$ cat src/rtl/mem_fill_engine.sv
// mem_fill_engine: claims the shared memory port, writes an identity, constant
// or descending pattern to DEPTH locations, optionally reads the array back to
// check it, and pulses done. Read-back verify is built when FILL_VERIFY_EN is
// defined; otherwise verify_err/err_addr stay 0 and rdata is ignored.
module mem_fill_engine #(
    parameter int unsigned ADDR_W = 8,
    parameter int unsigned DATA_W = 8,
    parameter int unsigned DEPTH  = 256,
    parameter int unsigned SEL_W  = 2
) (
    input  logic              clk,
    input  logic              reset,
    input  logic              start,
    input  logic [1:0]        mode,
    input  logic [DATA_W-1:0] fill_value,
    input  logic [SEL_W-1:0]  target_sel,
    output logic              busy,
    output logic              mem_req,
    output logic [SEL_W-1:0]  memory_sel,
    output logic [ADDR_W-1:0] address,
    output logic [DATA_W-1:0] wdata,
    output logic              wen,
    input  logic [DATA_W-1:0] rdata,
    output logic              done,
    output logic              verify_err,
    output logic [ADDR_W-1:0] err_addr
);

    // One spare counter bit so DEPTH == 2**ADDR_W terminates without wrapping.
    localparam int unsigned      CNT_W   = ADDR_W + 1;
    localparam logic [CNT_W-1:0] LAST    = CNT_W'(DEPTH - 1);
    localparam logic [CNT_W-1:0] VRD_END = CNT_W'(DEPTH);

    typedef enum logic [1:0] {S_IDLE, S_FILL, S_VRD, S_DONE} state_e;

    state_e            state_q, state_d;
    logic [CNT_W-1:0]  cnt_q, cnt_d;
    logic [1:0]        mode_q, mode_d;
    logic [DATA_W-1:0] val_q, val_d;
    logic [SEL_W-1:0]  sel_q, sel_d;
    logic              verr_q, verr_d;
    logic [ADDR_W-1:0] eaddr_q, eaddr_d;
    logic              busy_q, busy_d;
    logic              mem_req_q, mem_req_d;
    logic [SEL_W-1:0]  msel_q, msel_d;
    logic [ADDR_W-1:0] addr_q, addr_d;
    logic [DATA_W-1:0] wdata_q, wdata_d;
    logic              wen_q, wen_d;
    logic              done_q, done_d;

    // Fill pattern for counter value c; mode 11 falls back to identity.
    function automatic logic [DATA_W-1:0] pattern(input logic [1:0] m,
                                                  input logic [DATA_W-1:0] v,
                                                  input logic [CNT_W-1:0] c);
        case (m)
            2'b01:   return v;
            2'b10:   return DATA_W'(LAST - c);
            default: return DATA_W'(c);
        endcase
    endfunction

`ifndef FILL_VERIFY_EN
    logic unused_rdata;
    assign unused_rdata = ^rdata;
`endif

    // Next state, counter, latched request and registered-output next values.
    always_comb begin
        state_d = state_q;
        cnt_d   = cnt_q;
        mode_d  = mode_q;
        val_d   = val_q;
        sel_d   = sel_q;
        verr_d  = verr_q;
        eaddr_d = eaddr_q;

        case (state_q)
            S_IDLE: begin
                if (start) begin
                    state_d = S_FILL;
                    cnt_d   = '0;
                    mode_d  = mode;
                    val_d   = fill_value;
                    sel_d   = target_sel;
                    verr_d  = 1'b0;
                    eaddr_d = '0;
                end
            end
            S_FILL: begin
                if (cnt_q == LAST) begin
`ifdef FILL_VERIFY_EN
                    state_d = S_VRD;
                    cnt_d   = '0;
`else
                    state_d = S_DONE;
`endif
                end else begin
                    cnt_d = cnt_q + CNT_W'(1);
                end
            end
`ifdef FILL_VERIFY_EN
            S_VRD: begin
                // rdata answers the address presented one cycle earlier.
                if ((cnt_q != '0) && !verr_q &&
                    (rdata != pattern(mode_q, val_q, cnt_q - CNT_W'(1)))) begin
                    verr_d  = 1'b1;
                    eaddr_d = ADDR_W'(cnt_q - CNT_W'(1));
                end
                if (cnt_q == VRD_END) begin
                    state_d = S_DONE;
                end else begin
                    cnt_d = cnt_q + CNT_W'(1);
                end
            end
`endif
            S_DONE:  state_d = S_IDLE;
            default: state_d = S_IDLE;
        endcase

        busy_d    = (state_d != S_IDLE);
        mem_req_d = (state_d == S_FILL) || (state_d == S_VRD);
        msel_d    = mem_req_d ? sel_d : '0;
        wen_d     = (state_d == S_FILL);
        done_d    = (state_d == S_DONE);
        addr_d    = '0;
        wdata_d   = '0;
        if (state_d == S_FILL) begin
            addr_d  = ADDR_W'(cnt_d);
            wdata_d = pattern(mode_d, val_d, cnt_d);
        end else if ((state_d == S_VRD) && (cnt_d != VRD_END)) begin
            addr_d  = ADDR_W'(cnt_d);
        end
    end

    // State, datapath and output registers with synchronous reset.
    always_ff @(posedge clk) begin
        if (reset) begin
            state_q   <= S_IDLE;
            cnt_q     <= '0;
            mode_q    <= '0;
            val_q     <= '0;
            sel_q     <= '0;
            verr_q    <= 1'b0;
            eaddr_q   <= '0;
            busy_q    <= 1'b0;
            mem_req_q <= 1'b0;
            msel_q    <= '0;
            addr_q    <= '0;
            wdata_q   <= '0;
            wen_q     <= 1'b0;
            done_q    <= 1'b0;
        end else begin
            state_q   <= state_d;
            cnt_q     <= cnt_d;
            mode_q    <= mode_d;
            val_q     <= val_d;
            sel_q     <= sel_d;
            verr_q    <= verr_d;
            eaddr_q   <= eaddr_d;
            busy_q    <= busy_d;
            mem_req_q <= mem_req_d;
            msel_q    <= msel_d;
            addr_q    <= addr_d;
            wdata_q   <= wdata_d;
            wen_q     <= wen_d;
            done_q    <= done_d;
        end
    end

    assign busy       = busy_q;
    assign mem_req    = mem_req_q;
    assign memory_sel = msel_q;
    assign address    = addr_q;
    assign wdata      = wdata_q;
    assign wen        = wen_q;
    assign done       = done_q;
    assign verify_err = verr_q;
    assign err_addr   = eaddr_q;

endmodule
$ cat config.mk
export PLATFORM = ihp-sg13g2
export DESIGN_NAME = mem_fill_engine
export DESIGN_NICKNAME = d
export VERILOG_FILES = /design/src/rtl/mem_fill_engine.sv
export SDC_FILE = /design/constraint.sdc
export NUM_CORES = 1
export LEC_CHECK = 0
export CORE_MARGIN = 20
export CORE_UTILIZATION = 50
export DETAILED_ROUTE_END_ITERATION = 8
export DONT_BUFFER_PORTS = 1
export GPL_ROUTABILITY_DRIVEN = 0
export PLACE_DENSITY = 0.68
export SYNTH_ARGS = -nofsm -noshare
export SYNTH_HDL_FRONTEND = slang
export SYNTH_SLANG_ARGS = --single-unit
$ cat constraint.sdc
create_clock -name clk -period 1.6 [get_ports clk]
set_clock_uncertainty 0.1 [all_clocks]
set_input_delay 0.4 -clock clk [delete_from_list [all_inputs] [get_ports clk]]
set_output_delay 0.4 -clock clk [all_outputs]
set_load 0.02 [all_outputs]
==> After elaboration in Yosys (flattened, before gate mapping) <==
Index checks and enable logic that the tools add are counted.
W data, S select, Z words.
{ "word_totals": {"regBits": 45, "in_bits": 23, "output_inout_bits": 31, "wordCells": 45} }
{ "op_classes": {"add_sub_neg": 2, "eq_ne": 8, "n_mux": 15, "bitwise_logic": 2, "n_reduce_logical": 6} }
{ "ops": {"columns": ["op", "count"], "rows": [
  ["$mux W8", 4],
  ["$mux W9", 2],
  ["$pmux W9 S2", 1],
  ["$pmux W8 S2", 1],
  ["$mux W2", 6],
  ["$add A9 B1 Y9 const B", 1],
  ["$eq A9 B8 Y1 const B", 1],
  ["$ne A9 B9 Y1 const B", 1],
  ["$sub A8 B8 Y8 const A", 1],
  ["$eq A2 B1 Y1 const B", 3],
  ["$eq A2 B2 Y1 const B", 3],
  ["$pmux W2 S2", 1],
  ["$reduce_or A2 Y1", 2],
  ["$logic_not A2 Y1", 1],
  ["$not A1 Y1", 2],
  ["$reduce_bool A2 Y1", 1],
  ["$logic_and A1 B1 Y1", 1],
  ["$logic_or A1 B1 Y1", 1]
]} }

==> Longest topological paths before layout <==
Gate-level depths: netlist (run 1).
{ "depth": {"word_depth": 7, "depth_mapped": 7, "mapped_depth_nobuf": 5} }

==> Worst setup path after synthesis (run 1) <==
OpenSTA, ideal clock, no wires.
{ "synth_timing": {"path_type": "input to register", "startpoint": "input port start", "endpoint": "register wdata_q[6], in the netlist wdata[6]", "setup_time_ps": 122, "arrival_ps": 1083, "path_slack_ps": 295, "cell_stages": 7, "n_path_buf": 2, "path_cell_list": "nand2b_1 -> nor2_1 -> buf_2 -> buf_2 -> nand3_1 -> and2_1 -> a21oi_2"} }
{ "synth_via": {"elab_chain_cells": 5, "elab_cells_between_ends": 15, "cone_classes": "1 x add/sub; 3 x eq/ne; 9 x mux; 1 x bitwise; 1 x reduce/logical"} }
{ "synth_rtl": {"columns": ["element", "line_no", "text"], "rows": [
  ["start, declared", "13", "input logic start,"],
  ["parallel branches: the longest is 5 deep, another holds $sub A8 B8 Y8", null, null],
  ["end signal, assigned", "164", "wdata_q <= wdata_d;"],
  ["end, declared", "47", "logic [DATA_W-1:0] wdata_q, wdata_d;"]
]} }
Parallel ways; which one is timed is not known.
A chain may end at the register's enable or synchronous reset.

==> results of run 1 <==
-- per-layer routing --
metal	up-vias	part of all wire, %	wire length [µm]
Metal5	-	0	0
Metal4	0	1.8	132
Metal3	34	46	3350
Metal2	815	52	3810
Metal1	991	-	-
-- layout by cell type (no fill, tap or decap), drive strengths merged, types with 4 or more instances in the layout --
| master | instances |
|---|---|
| a21oi | 27 |
| a221oi | 7 |
| a22oi | 4 |
| and2 | 11 |
| buf | 31 |
| dfrbpq | 42 |
| inv | 15 |
| mux2 | 18 |
| nand2 | 22 |
| nand2b | 7 |
| nand3 | 13 |
| nor2 | 20 |
| nor2b | 14 |
| nor3 | 9 |
| o21ai | 13 |
| tiehi | 42 |
| tielo | 9 |
-- power groups by stage --
stage                     Sequential (mW)  Combinational (mW)  Clock [mW]
after floorplan                      1.50               0.138           0
after global placement               1.50               0.155           0
after detailed placement             1.50               0.156           0
after CTS                            1.49               0.157       0.472
after global routing                 1.49               0.178       0.510
final                                1.48               0.160       0.456
-- cells by family (layout without fill, tap and decap cells) --
| kind of cell | Yosys count | after routing | share of synthesized area, % |
|---|---|---|---|
| AND/OR/NAND/NOR | 110 | 110 | 23.6 |
| AO/OA/AOI/OAI | 51 | 51 | 12.2 |
| flip-flops | 42 | 42 | 49.0 |
| buffers and inverters | 30 | 46 | 5.40 |
| multiplexers | 19 | 19 | 8.77 |
| other | 2 | 51 | 0.345 |
| XOR/XNOR | 2 | 2 | 0.691 |
-- stage by stage --
stage          power [mW]  hold slack, ns  area, µm²
2_1_floorplan        1.64           0.178       4560
3_3_place_gp         1.66           0.183       4560
3_5_place_dp         1.66           0.186       4560
4_1_cts              2.11           0.123       4720
5_1_grt              2.17           0.102       4720
6_report             2.10           0.122       4720
-- final cells by class --
| cell class | count | area share, % |
|---|---|---|
| clock buffers | 9 | 2.77 |
| clock inverters | 6 | 0.692 |
| inverters | 9 | 1.04 |
| multi-input cells | 182 | 40.3 |
| flip-flops and latches | 42 | 43.6 |
| tie cells | 51 | 7.84 |
| repair buffers | 22 | 3.77 |
-- worst max-delay path by stage --
| stage | from | to | cells past startpoint |
|---|---|---|---|
| 3_5_place_dp | start | wdata[1]$_SDFF_PP0_ | 6 |
| 2_1_floorplan | start | wdata[6]$_SDFF_PP0_ | 7 |
| 3_3_place_gp | start | wdata[2]$_SDFF_PP0_ | 6 |
| 5_1_grt | busy$_SDFF_PP0_ | wdata[4]$_SDFF_PP0_ | 7 |
| 6_report | busy$_SDFF_PP0_ | wdata[4]$_SDFF_PP0_ | 7 |
| 4_1_cts | busy$_SDFF_PP0_ | wdata[6]$_SDFF_PP0_ | 6 |
-- flip-flops by register name (all words and copies together), names as in the netlist --
| name | flops |
|---|---|
| mode_q | 2 |
| sel_q | 2 |
| state_q | 1 |
| wdata | 8 |
| memory_sel | 2 |
| mem_req | 1 |
| val_q | 8 |
| busy | 1 |
| address | 8 |
| cnt_q | 9 |
-- worst register-to-register path, delay by kind of cell, from the launching register on --
family,cells,stage delay [ns]
mux,1,0.13
simple gates,3,0.35
buf+inv,2,0.35
compound gates,1,0.14
flops,1,0.25
==> results by group, run 1 <==
Logic synthesis
  – Share of the synthesized area in the top cell type: between 40 and 50%
  – Per-instance average area after synthesis: 16.4 µm²
  – Library cell with the highest instance count after synthesis: dfrbpq_1
  – Count of synthesis-stage warnings from yosys: 1
  – Mapped Cells: 256
  – Ranking of synthesized cells by area: dfrbpq_1 (49%), mux2_1 (6.9%), a21oi_1 (5.6%), nand2_1 (3.6%), nor2_1 (3.5%)
  – Mapped Area: 4200 µm²
  – Register area share after synthesis: 49.0%
  – Post-synth top flop: dfrbpq_1
  – Number of distinct standard cells referenced by the synthesized netlist: 35
  – Cell taking the most area after synthesis: dfrbpq_1
  – Synth Register Bits: 42
  – Leading post-synthesis cells by instance count: dfrbpq_1 (42), a21oi_1 (26), nand2_1 (21)

Cells and area
  – Finished Layout Cells: 321
  – Number of fillers in the final layout: 433
  – Final design utilization: 59.5%
  – Total area of sequential cells: slightly above 2000 µm²
  – Fraction of final layout cells with drive strength greater than 1: approximately 5.6%
  – Combined area of the multi-input logic cells: 1900 µm²
  – Final net count: 340
  – Final antenna diode count: 0
  – Layout Area Growth over Synthesis: 12.3%

Timing
  – Number of failing hold endpoints at the final stage: 0
  – Period utilisation layout: 89.0%
  – Final slew viol count: 0
  – Max Clock Freq: 703 MHz
  – Total of endpoints with negative setup slack in the final report: 0
  – Setup ws final: 0.177 ns
  – Sum Neg Setup Slack: 0 ns
  – Slew HR: 87.0%
  – Number of max-fanout violations in the final report: 0
  – Final critical path time including I/O delays and setup: 1.42 ns
  – Unrepaired setup endpoints after global routing: false
  – Slew of the pin with the lowest slew margin: 0.326 ns

Min path
  – Worst min-delay path startpoint: reset
  – Worst hold stages: 1
  – Worst min-delay path endpoint: cnt_q[5]$_SDFF_PP0_
  – Worst min-delay path class: in2reg

GRT
  – Tot GR Track Use: 5.99%
  – First-pass GRT wire length: 11.6 mm
  – Pin count of the biggest net entering global routing: 25
  – Metal2 capacity usage during global routing: 14.4%
  – Antenna violations before repair: 0
  – Via count of the first global-routing pass: 1,865
  – Metal3 routing resource usage after global routing: 9.99%
  – GR Util Metal4: 0.135%
  – Most Used Layer, Global Route: Metal2
  – Global route overflow: 0

Status
  – Run status: finished, final reports clean

CTS
  – Clk pin slew, worst setup/hold paths: ~0.05 ns
  – CTS Buffer Depth: 2
  – Hold-fix buffer count after cts: 0
  – Root cell of the clock tree: buf_4
  – Sinks on the clock net: 42
  – Number of buffers added by the clock tree synthesis step: 9
  – # resized after CTS: 0
  – TritonCTS clock tree: built
  – Clock latency of the later-clocked register in the worst-skew pair: around 0.23 ns
  – H-tree Lvls: 3
  – Number of setup buffers added after CTS: 0

Critical path
  – Critical Path Source Type: flip-flop
  – Worst setup path category: reg2reg
  – Startpoint of the worst-slack reg-to-reg timing path: busy$_SDFF_PP0_
  – Depth of the most critical reg-to-reg path: 7
  – Maximum net fanout on the critical path: 7
  – Capture point of the worst reg-to-reg path: wdata[4]$_SDFF_PP0_
  – Delay-heaviest family, CP: buffers and inverters
  – Worst R2R Setup Slack: 0.18 ns
  – CP max-delay cell: dfrbpq_1
  – Crit. End Element: flip-flop
  – Slowest cell delay on critical path: roughly 0.25 ns
  – Arrival time of data at the critical path endpoint: between 1 and 1.5 ns
  – CP Data Required Time: 1.60 ns
  – Worst path buffer plus inverter count: 2
  – CP Cell Sequence: buf_2, nor2b_1, nand3_1, o21ai_1, buf_1, nor3_1, mux2_1

Power
  – Switching power: 356 µW
  – Internal cell power: approximately 1.7 mW
  – Part of the power in registers: 70.7%
  – Part of the power in combinational logic: 7.6%
  – Switching part of the total: between 15 and 20%
  – PwrDens: 445 nW/µm²
  – Clk network pwr share: 21.7%
  – Leak pwr: about 220 nW
  – IR drop worst, VDD: between 3000 and 4000 µV

Placement
  – Setup WS pre-CTS: approximately 0.15 ns
  – Detailed placement HPWL: ~5.7 mm
  – Placed cell count: 306
  – IO Port Bufs: 0

Floorplan
  – Rows: 23
  – Total I/O pin count: 54
  – DIE WIDTH: 132 µm
  – Starting Density: 53.0%
  – Area inside the core boundary: ~7900 µm²
  – Area of the die: 17,300 µm²
  – Total number of tap cells: 0
  – Height of the die: 132 µm

Route
  – Total routed wirelength: 7.29 mm
  – Residual DRC count: 0
  – WL/cell: 22.7 µm
  – Initial DRT Pass Iterations: 4
  – Post-route antenna net violation count: 0
  – Mean number of vias per cell: 5.73
  – Initial DRC count: 100
  – Count of vias placed by the detailed router: 1,840

Job
  – Max Cap Violations: 0
No activity file was read; power rests on OpenSTA's default activity.
==> inputs of run 2 (changes only) <==
==> constraint.sdc (replaced) <==
create_clock -name clk -period 1.6 [get_ports clk]
set_clock_uncertainty 0.1 [all_clocks]
set_input_delay 0.08 -clock clk [delete_from_list [all_inputs] [get_ports clk]]
set_output_delay 0.08 -clock clk [all_outputs]
set_load 0.01 [all_outputs]
==> run 2 against run 1 <==
Net effect: sequential power hardly changed; largest cell class unchanged; largest power group unchanged; flip-flop and latch count stayed put; critical endpoint unchanged; die area stayed put.
==> results by group, run 2 (same netlist as run 1, synthesis figures left out) <==
Route
  – Post-route antenna net violation count: 0 (unchanged)
  – Mean number of vias per cell: 5.67 (-1.1%)
  – Initial DRT Pass Iterations: 4 (unchanged)
  – WL/cell: 23.2 µm (+2.2%)
  – Total routed wirelength: 7.78 mm (+6.6%)
  – Residual DRC count: 0 (unchanged)
  – Metal3 Routed Length: 3.50 mm (+4.5%)
  – Highest layer used for signal routing: Metal4
  – Initial DRC count: 121 (+21%)
  – Count of vias placed by the detailed router: 1,899 (+3.2%)
  – Metal4 WL post-DR: 265 µm (+100%)
  – Metal2 wire length: 4.01 mm (+5.3%)

Power
  – IR drop worst, VDD: 3620 µV (+3.1%)
  – PwrDens: 431 nW/µm² (-3.2%)
  – Leak pwr: 205 nW (-5.1%)

Critical path
  – CP Data Required Time: 1.61 ns (about the same)
  – Arrival time of data at the critical path endpoint: 1.43 ns (about the same)
  – CP max-delay cell: dlygate4sd3_1
  – Worst setup path category: in2reg
  – Maximum net fanout on the critical path: 7 (unchanged)
  – Most used cell, CP: buf_1
  – Capture point of the worst reg-to-reg path: wdata[7]$_SDFF_PP0_
  – Startpoint of the worst-slack reg-to-reg timing path: busy$_SDFF_PP0_
  – Depth of the most critical reg-to-reg path: 7 (unchanged)
  – Startpoint of the worst setup timing path: reset
  – Worst R2R Setup Slack: 0.18 ns (about the same)
  – Crit. End Element: flip-flop
  – Slowest cell delay on critical path: 0.35 ns (+0.10 ns)
  – Worst setup endpoint: wdata[4]$_SDFF_PP0_
  – CP Cell Sequence: dlygate4sd3_1, buf_1, buf_1, nor3_1, o21ai_1, buf_1, nor3_1, mux2_1
  – Critical Path Source Type: primary input

Timing
  – Max Clock Freq: 701 MHz (-0.20%)
  – Final slew viol count: 0 (unchanged)
  – Number of failing hold endpoints at the final stage: 0 (unchanged)
  – Sum Neg Setup Slack: 0 ns (unchanged)
  – Final critical path time including I/O delays and setup: 1.43 ns (+0.00290 ns)
  – Number of max-fanout violations in the final report: 0 (unchanged)
  – Slew of the pin with the lowest slew margin: 0.349 ns (+0.0230 ns)
  – Setup ws final: 0.174 ns (-0.00290 ns)
  – Final worst hold slack: 0.0393 ns (-0.0831 ns)
  – Total of endpoints with negative setup slack in the final report: 0 (unchanged)
  – Period utilisation layout: 89.1% (+0.18 points)
  – Unrepaired setup endpoints after global routing: false
  – Slew HR: 86.1% (-0.92 points)

Cells and area
  – Fraction of final layout cells with drive strength greater than 1: 5.67% (+0.064 points)
  – Final net count: 354 (+4.1%)
  – Final antenna diode count: 0 (unchanged)
  – Total area of sequential cells: 2060 µm² (unchanged)
  – Max FFs per register: 9 (unchanged)
  – Top reg by flops: cnt_q
  – Number of fillers in the final layout: 435 (+0.46%)
  – Combined area of the multi-input logic cells: 1900 µm² (unchanged)
  – Layout Area Growth over Synthesis: 17.5%
  – Most used cells in the layout excluding fill and tap cells: dfrbpq_1 (42), tiehi (42), a21oi_1 (26)

Floorplan
  – Area of the die: 17,300 µm² (unchanged)
  – DIE WIDTH: 132 µm (unchanged)
  – Height of the die: 132 µm (unchanged)
  – Total I/O pin count: 54 (unchanged)
  – Rows: 23 (unchanged)
  – Starting Density: 53.0% (unchanged)
  – Total number of tap cells: 0 (unchanged)
  – Area inside the core boundary: 7930 µm² (unchanged)

Min path
  – Worst min-delay path class: in2reg
  – Worst hold stages: 3 (+2)
  – Worst min-delay path startpoint: fill_value[5]

GRT
  – Tot GR Track Use: 6.32% (+0.34 points)
  – Pin count of the biggest net entering global routing: 25 (unchanged)
  – Antenna violations before repair: 0 (unchanged)
  – Global route overflow: 0 (unchanged)
  – First-pass GRT wire length: 12.2 mm (+5.2%)
  – Via count of the first global-routing pass: 1,953 (+4.7%)

CTS
  – Clock latency of the later-clocked register in the worst-skew pair: 0.23 ns (about the same)
  – Sinks on the clock net: 42 (unchanged)
  – CTS Buffer Depth: 2 (unchanged)
  – Clk pin slew, worst setup/hold paths: 0.04 ns (about the same)
  – # resized after CTS: 0 (unchanged)
  – Number of buffers added by the clock tree synthesis step: 9 (unchanged)
  – H-tree Lvls: 3 (unchanged)
  – TritonCTS clock tree: built
  – Number of setup buffers added after CTS: 0 (unchanged)
  – Root cell of the clock tree: buf_4

Job
  – Max Cap Violations: 0 (unchanged)

Placement
  – IO Port Bufs: 0 (unchanged)
  – Detailed placement HPWL: 5.75 mm (+1.7%)
  – Setup WS pre-CTS: 0.218 ns (+0.0692 ns)

Status
  – Run status: finished, final reports clean
-- run 2: layout make-up --
class                   instances  share of cell area (%)
flip-flops and latches         42                    41.7
clock inverters                 6                   0.662
multi-input cells             182                    38.6
clock buffers                   9                    2.65
inverters                       9                   0.992
repair buffers                 36                    7.98
tie cells                      51                    7.50
-- run 2: stage by stage --
step	instance area, µm²	total power [mW]	utilization, %	std cells
3_5_place_dp	4520	1.65	57.0	302
3_3_place_gp	4520	1.64	57.0	302
5_1_grt	4940	2.20	62.3	335
4_1_cts	4910	2.14	61.9	331
2_1_floorplan	4560	1.62	-	305
6_report	4940	2.13	62.3	335
-- run 2: worst min path at each step --
stage | end
floorplan | val_q[4]$_SDFF_PP0_
global placement | sel_q[1]$_SDFF_PP0_
detailed placement | sel_q[1]$_SDFF_PP0_
CTS | wdata[5]$_SDFF_PP0_
global route | wdata[5]$_SDFF_PP0_
finish | wdata[5]$_SDFF_PP0_
-- run 2: repair_timing --
action | CTS | global route
endpoints found under the setup margin | 0 | 0
hold buffers | 14 | 0
hold endpoints to repair | 33 | 0
-- run 2: layer usage --
| layer | up-vias | GRT usage [%] |
|---|---|---|
| Metal1 | 1024 | - |
| Metal2 | 839 | 15.4 |
| Metal3 | 36 | 10.3 |
| Metal4 | 0 | 0.243 |
| Metal5 | - | 0 |
-- run 2: worst max-delay path: cells and delay by family --
family	cells	cell delay [ns]
AO/OA/AOI/OAI	1	0.10
buffers and inverters	4	0.81
AND/OR/NAND/NOR	2	0.32
multiplexers	1	0.13
-- run 2: where the power goes --
part           switching, mW  internal (mW)
clock                  0.247          0.218
sequential            0.0179           1.46
combinational         0.0997         0.0833
total                  0.365           1.76
==> inputs of run 3 (changes only) <==
Settings changed: CELL_PAD_IN_SITES_DETAIL_PLACEMENT set to 1, CELL_PAD_IN_SITES_GLOBAL_PLACEMENT set to 1, CORE_UTILIZATION 50 to 49, PLACE_DENSITY 0.68 to not set, PLACE_DENSITY_LB_ADDON set to 0.1.
==> run 3 against run 2 <==
Net effect: via count increased by 2.6%; critical path depth unchanged; register-to-register slack about the same; clock power about the same; wire length increased by 10%; core utilization decreased by 0.13 points; cell count increased by 0.30%; non-clock buffer count increased by 1.
==> results by group, run 3 (same netlist as run 1, synthesis figures left out) <==
GRT
  – Via count of the first global-routing pass: 2,012 (+3.0%)
  – Tot GR Track Use: 6.78% (+0.45 points)
  – Pin count of the biggest net entering global routing: 25 (unchanged)
  – Antenna violations before repair: 0 (unchanged)
  – Global route overflow: 0 (unchanged)
  – First-pass GRT wire length: 13.1 mm (+7.3%)

Route
  – Initial DRC count: 149 (+23%)
  – Total routed wirelength: 8.57 mm (+10%)
  – Count of vias placed by the detailed router: 1,949 (+2.6%)
  – Mean number of vias per cell: 5.80 (+2.3%)
  – Post-route antenna net violation count: 0 (unchanged)
  – Residual DRC count: 0 (unchanged)
  – WL/cell: 25.5 µm (+9.9%)
  – Initial DRT Pass Iterations: 4 (unchanged)

Critical path
  – Delay-heaviest family, CP: buffers and inverters
  – Worst R2R Setup Slack: 0.17 ns (about the same)
  – Worst path buffer plus inverter count: 4 (unchanged)
  – CP max-delay cell: dlygate4sd3_1
  – Slowest cell delay on critical path: 0.37 ns (+0.02 ns)
  – Critical Path Source Type: primary input
  – Startpoint of the worst-slack reg-to-reg timing path: busy$_SDFF_PP0_
  – Arrival time of data at the critical path endpoint: 1.46 ns (+0.03 ns)
  – Capture point of the worst reg-to-reg path: wdata[7]$_SDFF_PP0_
  – Most used cell, CP: buf_1
  – Crit. End Element: flip-flop
  – Maximum net fanout on the critical path: 8 (+1)
  – CP Cell Sequence: dlygate4sd3_1, buf_1, buf_1, nor3_1, o21ai_1, buf_1, nor3_1, mux2_1
  – CP Data Required Time: 1.61 ns (about the same)
  – Depth of the most critical reg-to-reg path: 7 (unchanged)
  – Worst setup path category: in2reg

CTS
  – Clk pin slew, worst setup/hold paths: 0.04 ns (about the same)
  – CTS Buffer Depth: 2 (unchanged)
  – Number of buffers added by the clock tree synthesis step: 9 (unchanged)
  – Clock latency of the later-clocked register in the worst-skew pair: 0.23 ns (about the same)
  – Root cell of the clock tree: buf_4
  – TritonCTS clock tree: built
  – H-tree Lvls: 3 (unchanged)
  – Sinks on the clock net: 42 (unchanged)
  – Number of setup buffers added after CTS: 0 (unchanged)

Timing
  – Final slew viol count: 0 (unchanged)
  – Unrepaired setup endpoints after global routing: false
  – Period utilisation layout: 91.0% (+1.9 points)
  – Total of endpoints with negative setup slack in the final report: 0 (unchanged)
  – Number of failing hold endpoints at the final stage: 0 (unchanged)
  – Max Clock Freq: 687 MHz (-2.0%)
  – Sum Neg Setup Slack: 0 ns (unchanged)
  – Slew of the pin with the lowest slew margin: 0.347 ns (-0.00116 ns)
  – Final critical path time including I/O delays and setup: 1.46 ns (+0.0298 ns)
  – Slew HR: 86.1% (about the same)
  – Number of max-fanout violations in the final report: 0 (unchanged)

Power
  – IR drop worst, VDD: 4240 µV (+17%)
  – Overall power of the completed layout: 2.14 mW (+0.52%)
  – Leak pwr: 178 nW (-13%)
  – PwrDens: 429 nW/µm² (-0.32%)

Floorplan
  – DIE WIDTH: 133 µm (+0.71%)
  – Area inside the core boundary: 8010 µm² (+1.1%)
  – Starting Density: 52.4% (-0.55 points)
  – Area of the die: 17,600 µm² (+1.4%)
  – Total I/O pin count: 54 (unchanged)
  – Total number of tap cells: 0 (unchanged)
  – Rows: 23 (unchanged)
  – Height of the die: 133 µm (+0.71%)

Cells and area
  – Most used cells in the layout excluding fill and tap cells: dfrbpq_1 (42), tiehi (42), a21oi_1 (26)
  – Number of fillers in the final layout: 542 (+25%)
  – Fraction of final layout cells with drive strength greater than 1: 6.25% (+0.58 points)
  – Top reg by flops: cnt_q
  – Max FFs per register: 9 (unchanged)
  – Final net count: 355 (+0.28%)
  – Final antenna diode count: 0 (unchanged)
  – Layout Area Growth over Synthesis: 18.5%
  – Finished Layout Cells: 336 (+0.30%)

Job
  – Max Cap Violations: 0 (unchanged)

Min path
  – Worst min-delay path startpoint: start
  – Worst min-delay path class: in2reg
  – Worst min-delay path endpoint: address[2]$_SDFF_PP0_
  – Worst hold stages: 4 (+1)

Placement
  – IO Port Bufs: 0 (unchanged)
  – Detailed placement HPWL: 6.22 mm (+8.1%)
  – Placed cell count: 302 (unchanged)

Status
  – Run status: finished, final reports clean
==> run 3: how the worst max path moves through the flow <==
stage	cells after the start	from	slack, ns	end
after floorplan	6	cnt_q[0]$_SDFF_PP0_	0.34	wdata[6]$_SDFF_PP0_
after global placement	7	busy$_SDFF_PP0_	0.20	wdata[1]$_SDFF_PP0_
after detailed placement	7	busy$_SDFF_PP0_	0.17	wdata[7]$_SDFF_PP0_
after CTS	6	reset	0.08	wdata[4]$_SDFF_PP0_
after global routing	8	reset	0.03	wdata[4]$_SDFF_PP0_
final	8	reset	0.14	wdata[4]$_SDFF_PP0_
==> run 3: worst reg2reg max path, delay by kind of cell (launching register included) <==
kind	cells	stage delay, ns
AND/OR/NAND/NOR	2	0.36
multiplexers	1	0.20
buffers and inverters	2	0.27
AO/OA/AOI/OAI	2	0.16
flip-flops	1	0.23
==> run 3: cell type report <==
class | instances | area (µm²) | share of cell area, %
clock buffers | 9 | 131 | 2.62
clock inverters | 6 | 32.7 | 0.656
inverters | 9 | 49.0 | 0.984
multi-input cells | 182 | 1910 | 38.3
flip-flops and latches | 42 | 2060 | 41.3
tie cells | 51 | 370 | 7.43
repair buffers | 37 | 432 | 8.67
==> run 3: timing repair <==
action / CTS / global route
endpoints found under the hold margin: 32 / 0
hold buffers: 14 / 0
setup endpoints to repair: 0 / 1
gates resized for setup: 0 / 1
==> run 3: layer usage <==
layer	track usage [%]	wire, µm
Metal2	18.2	4830
Metal3	9.94	3630
Metal4	0	106
Metal5	0	0
==> run 3: power by group <==
| part | switching [mW] | internal [mW] |
|---|---|---|
| clock | 0.246 | 0.218 |
| combinational | 0.105 | 0.0892 |
| sequential | 0.0182 | 1.46 |
==> run 3: per-stage QoR <==
stage / setup WS (ns) / util [%] / hold slack (ns) / instance area [µm²]
after floorplan: 0.336 / - / 0.0839 / 4560
after global placement: 0.202 / 56.7 / 0.0436 / 4550
after detailed placement: 0.172 / 56.7 / 0.0427 / 4550
after CTS: 0.0805 / 61.6 / 0.0161 / 4940
after global routing: 0.0291 / 62.1 / 0.0159 / 4980
final: 0.144 / 62.1 / 0.0200 / 4980
